<file path="src/rtl/ew_vehicle_detector.sv">
// East-west inductive-loop conditioner: synchronises the raw loop sensor, debounces
// arrivals, bridges short dropouts and counts qualified vehicle arrivals.
module ew_vehicle_detector #(
   parameter int DEBOUNCE_CYCLES = 4,
   parameter int HOLD_CYCLES     = 8,
   parameter int CNT_W           = 8
) (
   input  logic             i_clk,
   input  logic             i_rst_n,
   input  logic             i_loop_raw,
   input  logic             i_cnt_clr,
   output logic             o_ew_vd,
   output logic             o_veh_arrive,
   output logic [CNT_W-1:0] o_veh_count,
   output logic [1:0]       o_state
);

   localparam int DEB_W  = $clog2(DEBOUNCE_CYCLES);
   localparam int HOLD_W = $clog2(HOLD_CYCLES);
   localparam logic [DEB_W-1:0]  DEB_LAST  = DEB_W'(DEBOUNCE_CYCLES - 1);
   localparam logic [HOLD_W-1:0] HOLD_LAST = HOLD_W'(HOLD_CYCLES - 1);
   localparam logic [CNT_W-1:0]  CNT_MAX   = {CNT_W{1'b1}};

   typedef enum logic [1:0] {
      IDLE    = 2'd0,
      QUALIFY = 2'd1,
      PRESENT = 2'd2,
      HOLD    = 2'd3
   } state_t;

   state_t            state_r, state_nxt_s;
   logic              sync1_r, sync2_r;
   logic [DEB_W-1:0]  deb_cnt_r, deb_cnt_nxt_s;
   logic [HOLD_W-1:0] hold_cnt_r, hold_cnt_nxt_s;
   logic              ew_vd_r, ew_vd_nxt_s;
   logic              arrive_r, arrive_nxt_s;
   logic [CNT_W-1:0]  count_r, count_nxt_s;

   // Two-flop synchroniser for the asynchronous loop input
   always_ff @(posedge i_clk or negedge i_rst_n) begin
      if (!i_rst_n) begin
         sync1_r <= 1'b0;
         sync2_r <= 1'b0;
      end else begin
         sync1_r <= i_loop_raw;
         sync2_r <= sync1_r;
      end
   end

   // State, counters and registered outputs
   always_ff @(posedge i_clk or negedge i_rst_n) begin
      if (!i_rst_n) begin
         state_r    <= IDLE;
         deb_cnt_r  <= '0;
         hold_cnt_r <= '0;
         ew_vd_r    <= 1'b0;
         arrive_r   <= 1'b0;
         count_r    <= '0;
      end else begin
         state_r    <= state_nxt_s;
         deb_cnt_r  <= deb_cnt_nxt_s;
         hold_cnt_r <= hold_cnt_nxt_s;
         ew_vd_r    <= ew_vd_nxt_s;
         arrive_r   <= arrive_nxt_s;
         count_r    <= count_nxt_s;
      end
   end

   // Next-state decode, debounce/hold counting and arrival detection
   always_comb begin
      state_nxt_s    = state_r;
      deb_cnt_nxt_s  = deb_cnt_r;
      hold_cnt_nxt_s = hold_cnt_r;
      ew_vd_nxt_s    = ew_vd_r;
      arrive_nxt_s   = 1'b0;
      case (state_r)
         IDLE: begin
            ew_vd_nxt_s = 1'b0;
            if (sync2_r) begin
               state_nxt_s   = QUALIFY;
               deb_cnt_nxt_s = DEB_W'(1);
            end else begin
               state_nxt_s   = IDLE;
            end
         end
         QUALIFY: begin
            if (!sync2_r) begin
               state_nxt_s   = IDLE;
               deb_cnt_nxt_s = '0;
               ew_vd_nxt_s   = 1'b0;
            end else if (deb_cnt_r == DEB_LAST) begin
               state_nxt_s   = PRESENT;
               deb_cnt_nxt_s = '0;
               ew_vd_nxt_s   = 1'b1;
               arrive_nxt_s  = 1'b1;
            end else begin
               deb_cnt_nxt_s = deb_cnt_r + DEB_W'(1);
               ew_vd_nxt_s   = 1'b0;
            end
         end
         PRESENT: begin
            ew_vd_nxt_s = 1'b1;
            if (!sync2_r) begin
               state_nxt_s    = HOLD;
               hold_cnt_nxt_s = HOLD_W'(1);
            end else begin
               state_nxt_s    = PRESENT;
            end
         end
         HOLD: begin
            // A returning signal is the same vehicle, so no new arrival is flagged
            if (sync2_r) begin
               state_nxt_s    = PRESENT;
               hold_cnt_nxt_s = '0;
               ew_vd_nxt_s    = 1'b1;
            end else if (hold_cnt_r == HOLD_LAST) begin
               state_nxt_s    = IDLE;
               hold_cnt_nxt_s = '0;
               ew_vd_nxt_s    = 1'b0;
            end else begin
               hold_cnt_nxt_s = hold_cnt_r + HOLD_W'(1);
               ew_vd_nxt_s    = 1'b1;
            end
         end
         default: begin
            state_nxt_s    = IDLE;
            deb_cnt_nxt_s  = '0;
            hold_cnt_nxt_s = '0;
            ew_vd_nxt_s    = 1'b0;
         end
      endcase
   end

   // Saturating arrival counter; a clear coinciding with an arrival lands on one
   always_comb begin
      count_nxt_s = count_r;
      if (i_cnt_clr) begin
         count_nxt_s = arrive_nxt_s ? CNT_W'(1) : '0;
      end else if (arrive_nxt_s && (count_r != CNT_MAX)) begin
         count_nxt_s = count_r + CNT_W'(1);
      end else begin
         count_nxt_s = count_r;
      end
   end

   assign o_ew_vd      = ew_vd_r;
   assign o_veh_arrive = arrive_r;
   assign o_veh_count  = count_r;
   assign o_state      = state_r;

endmodule

</file>
<file path="config.mk">
export PLATFORM = asap7
export DESIGN_NAME = ew_vehicle_detector
export DESIGN_NICKNAME = d
export VERILOG_FILES = /design/src/rtl/ew_vehicle_detector.sv
export SDC_FILE = /design/constraint.sdc
export NUM_CORES = 1
export LEC_CHECK = 0
export BUFFER_PORTS_ARGS = -buffer_cell BUFx2_ASAP7_75t_R
export CORE_MARGIN = 3
export CORE_UTILIZATION = 50
export CORNER = WC
export CTS_CLUSTER_SIZE = 16
export DETAILED_ROUTE_END_ITERATION = 7
export PLACE_DENSITY_LB_ADDON = 0.25
export SYNTH_ARGS = -nofsm -noshare
export SYNTH_HDL_FRONTEND = slang
export SYNTH_SLANG_ARGS = --single-unit
</file>
<file path="constraint.sdc">
# times in ps, capacitances in fF
create_clock -name i_clk -period 560 [get_ports i_clk]
set_clock_uncertainty 15 [all_clocks]
set_input_delay 56 -clock i_clk [delete_from_list [all_inputs] [get_ports i_clk]]
set_output_delay 56 -clock i_clk [all_outputs]
set_load 2 [all_outputs]
</file>
# Word-level counts from Yosys, hierarchy flattened
# Index checks and enable logic that the tools add are counted.
[totals]
reg_bits = 19
input_bits = 4
out_inout_bits = 12
[op_classes]
add_sub_neg = 3
n_eq_ne = 10
mux = 24
n_reduce_logical = 8
[op_table]
columns = ["cell", "n"]
rows = [
  ["two-way mux 8 bit", 2],
  ["two-way mux 2 bit", 7],
  ["two-way mux 3 bit", 3],
  ["adder 8 x 1 -> 8 bit (second input constant)", 1],
  ["two-way mux 1 bit", 8],
  ["inequality test 8 bit (second input constant)", 1],
  ["case mux 2 bit (4 select lines)", 1],
  ["== test 2 bit (second input constant)", 3],
  ["inequality test 3 bit (second input constant)", 2],
  ["case mux 3 bit (2 select lines)", 1],
  ["AND reduction 2 bit", 3],
  ["nonzero test 2 bit", 3],
  ["inequality test 2 bit (second input constant)", 2],
  ["case mux 1 bit (4 select lines)", 1],
  ["case mux 2 bit (2 select lines)", 1],
  ["adder 3 x 1 -> 3 bit (second input constant)", 1],
  ["== test 3 bit (second input constant)", 1],
  ["adder 2 x 1 -> 2 bit (second input constant)", 1],
  ["== test 2 x 1 -> 1 bit (second input constant)", 1],
  ["logical NOT 2 bit", 1],
  ["logical AND 1 bit", 1],
]

# Depth between registers and ports, before layout
# Gate-level depths: netlist of the first run.
[logic_depth]
ltp_word = 7
mapped_depth = 5
depth_no_buf = 4

# Worst setup path after synthesis of the first run
# Ideal clock, no wire load.
[synth_path]
path_type = "register to register"
from = "reg count_r[0] (netlist: o_veh_count[0])"
to = "reg count_r[7] (netlist: o_veh_count[7])"
setup_ps = 39.5
arrival_ps = 356.9
required_time_ps = 505.5
setup_slack_ps = 148.6
path_stages_with_launch = 6
path_buffers = 1
period_less_slack_ps = 411.4
path_cell_list = "DFFASRHQNx1 OR4x1 OR4x1 BUFx3 OR4x1 OAI21x1"
[synth_via]
elab_chain_cells = 3
word_cells_on_any_way = 6
classes_between = "add/sub (1); eq/ne (1); mux (2); reduce/logical (2)"
[synth_lines]
columns = ["element", "line", "source"]
rows = [
  ["from (decl)", "37", "logic [CNT_W-1:0] count_r, count_nxt_s;"],
  ["from (signal assigned)", "65", "count_r <= count_nxt_s;"],
  ["adder 8 x 1 -> 8 bit or inequality test 8 bit (tied branches)", "140, 139", ""],
  ["two-way mux 8 bit or logical AND 1 bit (tied branches)", "139", "end else if (arrive_nxt_s && (count_r != CNT_MAX)) begin"],
  ["two-way mux 8 bit or nonzero test 2 bit (tied branches)", "--", ""],
]
# Parallel ways exist; a longest one is shown, timed or not. The select of a mux whose other input is x is not followed.
# A chain may end at the register's enable or synchronous reset.

# Final worst setup path of the first run
# Same ends and word-level chain as after synthesis.

==> impl_summary.txt, run 1 <==
----------------------------------------------------
[Yosys]
  Simple-gate share of the synthesized area ... 0.223
  Top cell type's share of synthesized area ... 0.506
  Ranking of synthesized cells by area ... DFFASRHQNx1, OR4x1, AO21x1
  Cell count after synthesis ... 104
  Compound-Gate Fraction of Synth Area ... 0.166
  Ys flop type ... DFFASRHQNx1
  Most numerous cell in the Yosys netlist ... INVx1
  Post-synthesis area per instance ... 0.137 µm²
  Xor/xnor cell area share of the yosys netlist ... 0
  Most frequent cells after synthesis ... INVx1, DFFASRHQNx1, AO21x1, OR4x1
  Yosys warning total ... 1
  Sequential-to-total area share from yosys stat ... 0.506
  Dominant combinational cell family by area after synthesis ... simple AND/OR/NAND/NOR gates
  Summed instance area of the synthesized netlist ... 14.2 µm²
  Share of flip-flops with an asynchronous set or reset after synthesis ... 1.00
  Flop and latch count out of synthesis ... 19
  Biggest area consumer among synthesized cells ... DFFASRHQNx1
  Adder and majority cell fraction of the synthesized area ... 0
  Synth unique cells ... 22

[STA]
  Min Tclk post-route ... 436 ps
  Fmax ... 2290 MHz
  Period utilisation layout ... 0.778
  Post-route setup TNS ... 0 ps
  Post-route worst hold slack ... 0.573 ps
  Final-report setup violation count ... 0
  Slew at the pin closest to its max-slew limit ... 124 ps
  Worst relative slew slack ... 0.612
  Number of pins with negative max-slew slack in the final report ... 0
  Unrepaired setup endpoints after global routing ... no
  Endpoints failing hold ... 0

[Drt]
  Total routed wire length on the M2 layer ... 102 µm
  Violation count after the first detailed-route iteration ... 6
  Number of remaining DRC errors ... 0
  Routed wire length on M4 ... 22 µm
  Number of vias in the routed layout ... 1032
  Routed wirelength normalized by instance count ... 1.48 µm
  M3 wire len ... 128 µm
  Drt total wl ... 259 µm
  Pre-Repair DR Iteration Count ... 3
  Detail Route Antenna Nets ... 0
  Via density ... 5.90

[Pwr]
  Worst ir drop on vdd ... 3390 µV
  Leakage ... 164 nW
  P per Cell Area ... 5380 nW/µm²
  Power after layout ... 0.0934 mW

[Global routing]
  Total congestion overflow ... 0
  Maximum number of pins on one net before global-route repair ... 20
  Via count of the first global-routing pass ... 938
  Wire length of the first global-routing pass ... 425 µm
  All-Layer GR Usage ... 0.0256

[Die]
  Die span in y ... 11.3 µm
  Floorplan row count ... 18
  Initial cell density of the core ... 0.554
  Core area ... 25.7 µm²
  Top Ports ... 16
  Floorplan die area ... 129 µm²
  Horizontal die dimension ... 11.3 µm

[Critical path]
  Largest driver fanout on the critical path ... 8
  CP Buf/Inv Count ... 0
  Flop2flop setup slack ... 124 ps
  Worst path top cell family by delay ... simple AND/OR/NAND/NOR gates
  Required time of the worst setup path ... 583 ps
  Cells traversed along the worst timing path ... OR4x1, OR4x1, OR4x1, OAI21x1
  Element type at the critical path start ... flop
  Critical Path End Type ... flop
  Setup CP Type ... reg2reg
  Cell with the largest stage delay on the worst path ... DFFASRHQNx1
  Max stage delay on crit path ... 129 ps
  Most Frequent Cell on Critical Path ... OR4x1
  CP arrival ... 459 ps

[Clocking]
  Clock transition at the registers of the reported paths ... 51 ps
  Clk Latency, worst-skew pair ... 68 ps
  Clk root buf ... BUFx2
  Number of buffers added by the clock tree synthesis step ... 3
  H-tree level count ... 1
  CTS tree ... done
  Postcts setup bufs ... 0
  Num Clock Sinks ... 19
  Clock Tree Buf Depth ... 2

[Finish]
  # diodes ... 0
  Layout Nets ... 144
  Area delta synth->final ... 21.9%
  Share of layout cells above drive strength 1 ... 0.237

[Job]
  Total of max-cap violations ... 0

[Place]
  Number of I/O port buffers ... 15
  Final GP Congestion ... 0.474
  Detailed-placement wirelength estimate ... 204 µm

[Hold path]
  Worst min-delay path category ... in2async

[Status]
  Status ... complete, no violations

----------------------------------------------------
==> flip-flops by register name (all words and copies together) (netlist names) <==
name,cells
deb_cnt_r,2
hold_cnt_r,3
o_ew_vd,1
o_state,2
o_veh_arrive,1
o_veh_count,8
sync1_r,1
sync2_r,1
==> per-stage QoR <==
stage	cells	utilization	area, µm²	setup WS [ps]
finish	175	0.675	17.4	124
global route	175	0.675	17.4	116
CTS	175	0.675	17.4	124
detailed placement	167	0.647	16.7	131
global placement	167	0.647	16.7	139
floorplan	122	-	15.0	149
==> cell usage in the layout (no fill, tap or decap), types with 6 or more instances in the layout <==
cell type and n:
DFFASRHQNx1 19, TIEHIx1 19, BUFx2 22, AO21x1 10, OAI21x1 6, INVx1 20, AND3x1 6, OR3x1 6
OR4x1 10
==> cell families (layout without fill, tap and decap cells) <==
logic type	count (synthesis)	in the layout
compound gates	23	23
buf+inv	27	44
other cells	1	19
simple gates	34	34
flops	19	19
==> what timing repair did <==
item | CTS | global route
endpoints found under the hold margin | 21 | 0
hold buffers | 4 | 0
gates resized for setup | 0 | 0
==> worst register-to-register path: cells and delay by family (launching register included) <==
kind | cells | stage delay (ps)
flops | 1 | 129
compound gates | 1 | 14
simple gates | 3 | 249
==> final timing paths <==
path                                      from        endpoint  cells after the start
worst min-delay path                   i_rst_n  o_veh_count[3]                      2
worst min register to register         sync1_r         sync2_r                      1
min in group i_clk                   i_cnt_clr  o_veh_count[7]                      3
worst max register to register  o_veh_count[0]  o_veh_count[7]                      4
worst max-delay path            o_veh_count[0]  o_veh_count[7]                      4
max in group asynchronous              i_rst_n    deb_cnt_r[1]                      2
==> power breakdown <==
group	switching [mW]	internal [mW]	leakage, nW
Clock	0.00960	0.0102	7.07
Combinational	0.0156	0.0163	118
Sequential	0.00859	0.0330	39.3
Total	0.0337	0.0595	164
==> area by class of cell <==
| cell class | instances | area [µm²] |
|---|---|---|
| multi-input cells | 57 | 5.54 |
| inverters | 21 | 0.933 |
| fillers | 135 | 8.35 |
| tie cells | 19 | 0.831 |
| flip-flops and latches | 19 | 7.20 |
| well taps | 36 | 1.05 |
| clock buffers | 4 | 0.423 |
| repair buffers | 19 | 1.39 |
==> per-layer routing <==
metal  vias up  GRT usage  share of wire
M2         555     0.0560           0.39
M6           0          0              0
M5           0    0.00672          0.023
M4          18     0.0117          0.085
M7           -          0              0
M1         401          -              -
M3          58     0.0496           0.49
Power figures use the tool's default switching activity.
==> run 2, diff against run 1 <==
clock period = 450 ps   (was 560 ps; I/O delays follow)
==> run 2 against run 1 <==
Net effect: combinational power grew 47%; hold slack improved by 7.9 ps; fmax up 3.8%; sequential share of layout area decreased by 1.2 points; wire length grew 4.6%; worst setup slack got worse by 94 ps; count of clock-buffer cells in the layout unchanged; cell count increased by 5.1%; sequential power grew 17%; critical path depth unchanged; non-clock buffer count rose by 9; first-iteration DRC count rose to 3.7 times the previous value; highest routed layer unchanged.
==> impl_summary.txt, run 2 (synthesized netlist as in run 1, its figures left out) <==
----------------------------------------------------
[Critical path]
  Worst flop-to-flop path startpoint ... o_veh_count[3]
  Required time of the worst setup path ... 474 ps
  Element type at the critical path start ... flop
  Critical Path End Type ... flop
  Setup CP Type ... reg2reg
  Largest driver fanout on the critical path ... 8
  Worst setup path start ... o_veh_count[3]
  CP arrival ... 444 ps
  Flop2flop setup slack ... 30 ps

[STA]
  Min Tclk post-route ... 420 ps
  Fmax ... 2380 MHz
  Fin worst setup slack ... 30.0 ps
  Unrepaired setup endpoints after global routing ... no
  Post-route worst hold slack ... 8.51 ps
  Final-report setup violation count ... 0
  Worst relative slew slack ... 0.616
  Number of pins with negative max-slew slack in the final report ... 0
  Period utilisation layout ... 0.933
  Endpoints failing hold ... 0
  Post-route setup TNS ... 0 ps
  Slew at the pin closest to its max-slew limit ... 123 ps

[Drt]
  Routed wirelength normalized by instance count ... 1.47 µm
  Number of remaining DRC errors ... 0
  Pre-Repair DR Iteration Count ... 2
  Number of vias in the routed layout ... 1070
  Via density ... 5.82
  Drt total wl ... 271 µm
  Detail Route Antenna Nets ... 0
  Violation count after the first detailed-route iteration ... 22

[Pwr]
  Leakage ... 171 nW
  Worst ir drop on vdd ... 4410 µV
  P per Cell Area ... 6360 nW/µm²
  Power after layout ... 0.114 mW

[Finish]
  Layout fillers ... 137
  Most frequent cells in the layout ... BUFx2, INVx1, DFFASRHQNx1, TIEHIx1
  Post-route design area ... 17.9 µm²
  Most frequent standard cell in the layout excluding fill and tap cells ... BUFx2
  Layout Nets ... 153
  Multi-input gate area ... 5.54 µm²
  Sequential cell area in the final layout ... 7.20 µm²
  # diodes ... 0
  Share of layout cells above drive strength 1 ... 0.284
  Area delta synth->final ... 25.6%
  Number of flip-flops in the largest register ... 8

[Clocking]
  Clk root buf ... BUFx2
  Postcts setup bufs ... 0
  CTS resizes ... 0
  Num Clock Sinks ... 19
  H-tree level count ... 1
  Clk Latency, worst-skew pair ... 66 ps
  Clock Tree Buf Depth ... 2
  Number of buffers added by the clock tree synthesis step ... 3
  CTS tree ... done
  Number of buffers added to fix hold violations after cts ... 5
  Clock transition at the registers of the reported paths ... 47 ps

[Status]
  Status ... complete, no violations

[Die]
  Core area ... 25.7 µm²
  Die span in y ... 11.3 µm
  Floorplan die area ... 129 µm²
  Floorplan row count ... 18
  Horizontal die dimension ... 11.3 µm
  Initial cell density of the core ... 0.554
  Top Ports ... 16

[Hold path]
  Worst min-delay path category ... in2reg
  Hold Crit Start ... i_loop_raw

[Place]
  Final GP Congestion ... 0.483
  Place WS ... 32.7 ps
  Detailed-placement wirelength estimate ... 219 µm
  Number of I/O port buffers ... 15
  Placed Instance Area ... 17.2 µm²

[Global routing]
  Via count of the first global-routing pass ... 979
  Wire length of the first global-routing pass ... 440 µm
  Maximum number of pins on one net before global-route repair ... 20
  All-Layer GR Usage ... 0.0266
  Total congestion overflow ... 0

[Job]
  Total of max-cap violations ... 0

----------------------------------------------------
[run 2: where the power goes]
group,switching (mW),internal (mW)
sequential,0.00738,0.0411
combinational,0.0237,0.0232
clock,0.0111,0.00704
[run 2: layer usage]
layer / wire, µm / GRT usage / up-vias
M1: - / - / 419
M2: 94 / 0.0540 / 565
M3: 140 / 0.0548 / 71
M4: 29 / 0.0124 / 15
M5: 7 / 0.00768 / 0
M6: 0 / 0 / 0
M7: 0 / 0 / -
[run 2: path summary, 6_finish.rpt]
check	to	cells after the start
worst max register to register	o_veh_count[7]	4
max in group asynchronous	hold_cnt_r[1]	3
worst min register to register	sync2_r	1
worst max-delay path	o_veh_count[7]	4
min in group asynchronous	o_veh_count[2]	3
worst min-delay path	sync1_r	3
[run 2: layout make-up]
type / count / share of cell area
clock buffer: 4 / 0.0163
inverter: 21 / 0.0522
multi-input combinational: 57 / 0.310
sequential: 19 / 0.403
tap: 36 / 0.0587
tie: 19 / 0.0465
timing repair buffer: 28 / 0.114
[run 2: critical path, cell delays in order, from the launching register on]
cell	delay, ps
DFFASRHQNx1	114
OR4x1	74
OR4x1	99
OR4x1	73
OAI21x1	16
[run 2: per-stage QoR]
step                instances  utilization
floorplan                 122            -
global placement          174        0.667
detailed placement        174        0.667
CTS                       183        0.693
global route              184        0.696
finish                    184        0.696
==> run 3, diff against run 2 <==
CELL_PAD_IN_SITES_DETAIL_PLACEMENT = 0   (was not set)
CELL_PAD_IN_SITES_GLOBAL_PLACEMENT = 2   (was not set)
CORE_UTILIZATION = 37   (was 50)
==> run 3 against run 2 <==
Net effect: sequential power about the same; critical path depth is the same; hold slack gained 0.27 ps; final area up 1.3%; critical path type unchanged.
==> impl_summary.txt, run 3 (synthesized netlist as in run 1, its figures left out) <==
----------------------------------------------------
[STA]
  Worst relative slew slack ... 0.611
  Post-route worst hold slack ... 8.78 ps
  Unrepaired setup endpoints after global routing ... no
  Min Tclk post-route ... 418 ps
  Number of pins with negative max-slew slack in the final report ... 0
  Period utilisation layout ... 0.928
  Fmax ... 2390 MHz
  Post-route setup TNS ... 0 ps
  Final-report setup violation count ... 0
  Slew at the pin closest to its max-slew limit ... 125 ps
  Endpoints failing hold ... 0

[Die]
  Die span in y ... 12.2 µm
  Floorplan row count ... 22
  Core area ... 36.6 µm²
  Floorplan die area ... 149 µm²
  Top Ports ... 16
  Initial cell density of the core ... 0.390
  Horizontal die dimension ... 12.2 µm

[Critical path]
  Element type at the critical path start ... flop
  Worst path top cell family by delay ... simple AND/OR/NAND/NOR gates
  Cell with the largest stage delay on the worst path ... DFFASRHQNx1
  Largest driver fanout on the critical path ... 8
  CP arrival ... 444 ps
  Max stage delay on crit path ... 114 ps
  Critical Path End Type ... flop
  Cells traversed along the worst timing path ... OR4x1, OR4x1, OR4x1, OAI21x1
  Setup CP Type ... reg2reg
  Required time of the worst setup path ... 476 ps
  Most Frequent Cell on Critical Path ... OR4x1
  Flop2flop setup slack ... 32 ps
  CP Buf/Inv Count ... 0

[Pwr]
  Power after layout ... 0.113 mW
  P per Cell Area ... 6250 nW/µm²
  Leakage ... 171 nW
  Worst ir drop on vdd ... 1970 µV

[Finish]
  Area delta synth->final ... 27.2%
  Most frequent cells in the layout ... BUFx2, INVx1, DFFASRHQNx1, TIEHIx1
  # diodes ... 0
  Post-route design area ... 18.1 µm²
  Share of layout cells above drive strength 1 ... 0.284
  Most frequent standard cell in the layout excluding fill and tap cells ... BUFx2
  Number of flip-flops in the largest register ... 8
  Layout Nets ... 153

[Clocking]
  Num Clock Sinks ... 19
  H-tree level count ... 1
  Clk Latency, worst-skew pair ... 66 ps
  Clock transition at the registers of the reported paths ... 49 ps
  Clk root buf ... BUFx2
  CTS tree ... done
  CTS resizes ... 0
  Clock Tree Buf Depth ... 2
  Number of buffers added by the clock tree synthesis step ... 3

[Status]
  Status ... complete, no violations

[Drt]
  Pre-Repair DR Iteration Count ... 3
  Detail Route Antenna Nets ... 0
  Number of vias in the routed layout ... 1037
  Number of remaining DRC errors ... 0
  Drt total wl ... 275 µm
  Via density ... 5.40
  Violation count after the first detailed-route iteration ... 23
  Routed wirelength normalized by instance count ... 1.43 µm

[Global routing]
  Total congestion overflow ... 0
  Maximum number of pins on one net before global-route repair ... 20
  All-Layer GR Usage ... 0.0233
  Wire length of the first global-routing pass ... 458 µm
  Via count of the first global-routing pass ... 960

[Job]
  Total of max-cap violations ... 0

[Place]
  Final GP Congestion ... 0.478
  Detailed-placement wirelength estimate ... 220 µm
  Placed Instance Area ... 17.4 µm²
  Number of I/O port buffers ... 15

[Hold path]
  Worst min-delay path category ... in2reg

----------------------------------------------------
[run 3: cell counts in the layout (fill, tap and decap cells not counted)]
No cell type changed its count.
[run 3: path summary, 6_finish.rpt]
| check | start | endpoint | cells past startpoint |
|---|---|---|---|
| max | o_veh_count[3] | o_veh_count[7] | 4 |
| min | i_loop_raw | sync1_r | 3 |
| max reg2reg | o_veh_count[3] | o_veh_count[7] | 4 |
| min reg2reg | sync1_r | sync2_r | 1 |
| max in group asynchronous | i_rst_n | o_state[0] | 3 |
| min in group asynchronous | i_rst_n | hold_cnt_r[1] | 3 |
[run 3: where the power goes]
group	internal, mW	switching, mW	leakage (nW)
registers	0.0410	0.00722	39.3
logic	0.0232	0.0231	128
clock network	0.00705	0.0114	3.77
[run 3: stage by stage]
step / util / std cells / setup WS [ps]
after CTS: 0.496 / 192 / 35.4
after detailed placement: 0.476 / 182 / 36.1
final: 0.496 / 192 / 32.2
after global placement: 0.476 / 182 / 43.0
after global routing: 0.496 / 192 / 24.9
after floorplan: - / 122 / 38.6
[run 3: what timing repair did]
item                                   CTS  global route
hold buffers                             6             0
endpoints found under the hold margin   21             0
setup buffers                            0             0
[run 3: tightest hold or removal path: stages]
cell	delay (ps)
BUFx2	23
BUFx2	26
BUFx2	27
[run 3: metal layers]
metal / vias up / routed length (µm) / part of all wire / global-route usage
M7: - / 0 / 0 / 0
M6: 0 / 0 / 0 / 0
M5: 0 / 11 / 0.040 / 0.00784
M4: 10 / 28 / 0.10 / 0.0130
M3: 48 / 122 / 0.44 / 0.0430
M2: 560 / 113 / 0.41 / 0.0500
M1: 419 / - / - / -
[run 3: final cells by class]
class                           count  area [µm²]
Fill cell                         223        18.4
Sequential cell                    19        7.20
Multi-Input combinational cell     57        5.54
Timing Repair Buffer               28        2.04
Tap cell                           44        1.28
Inverter                           21       0.933
Tie cell                           19       0.831
Clock buffer                        4       0.292
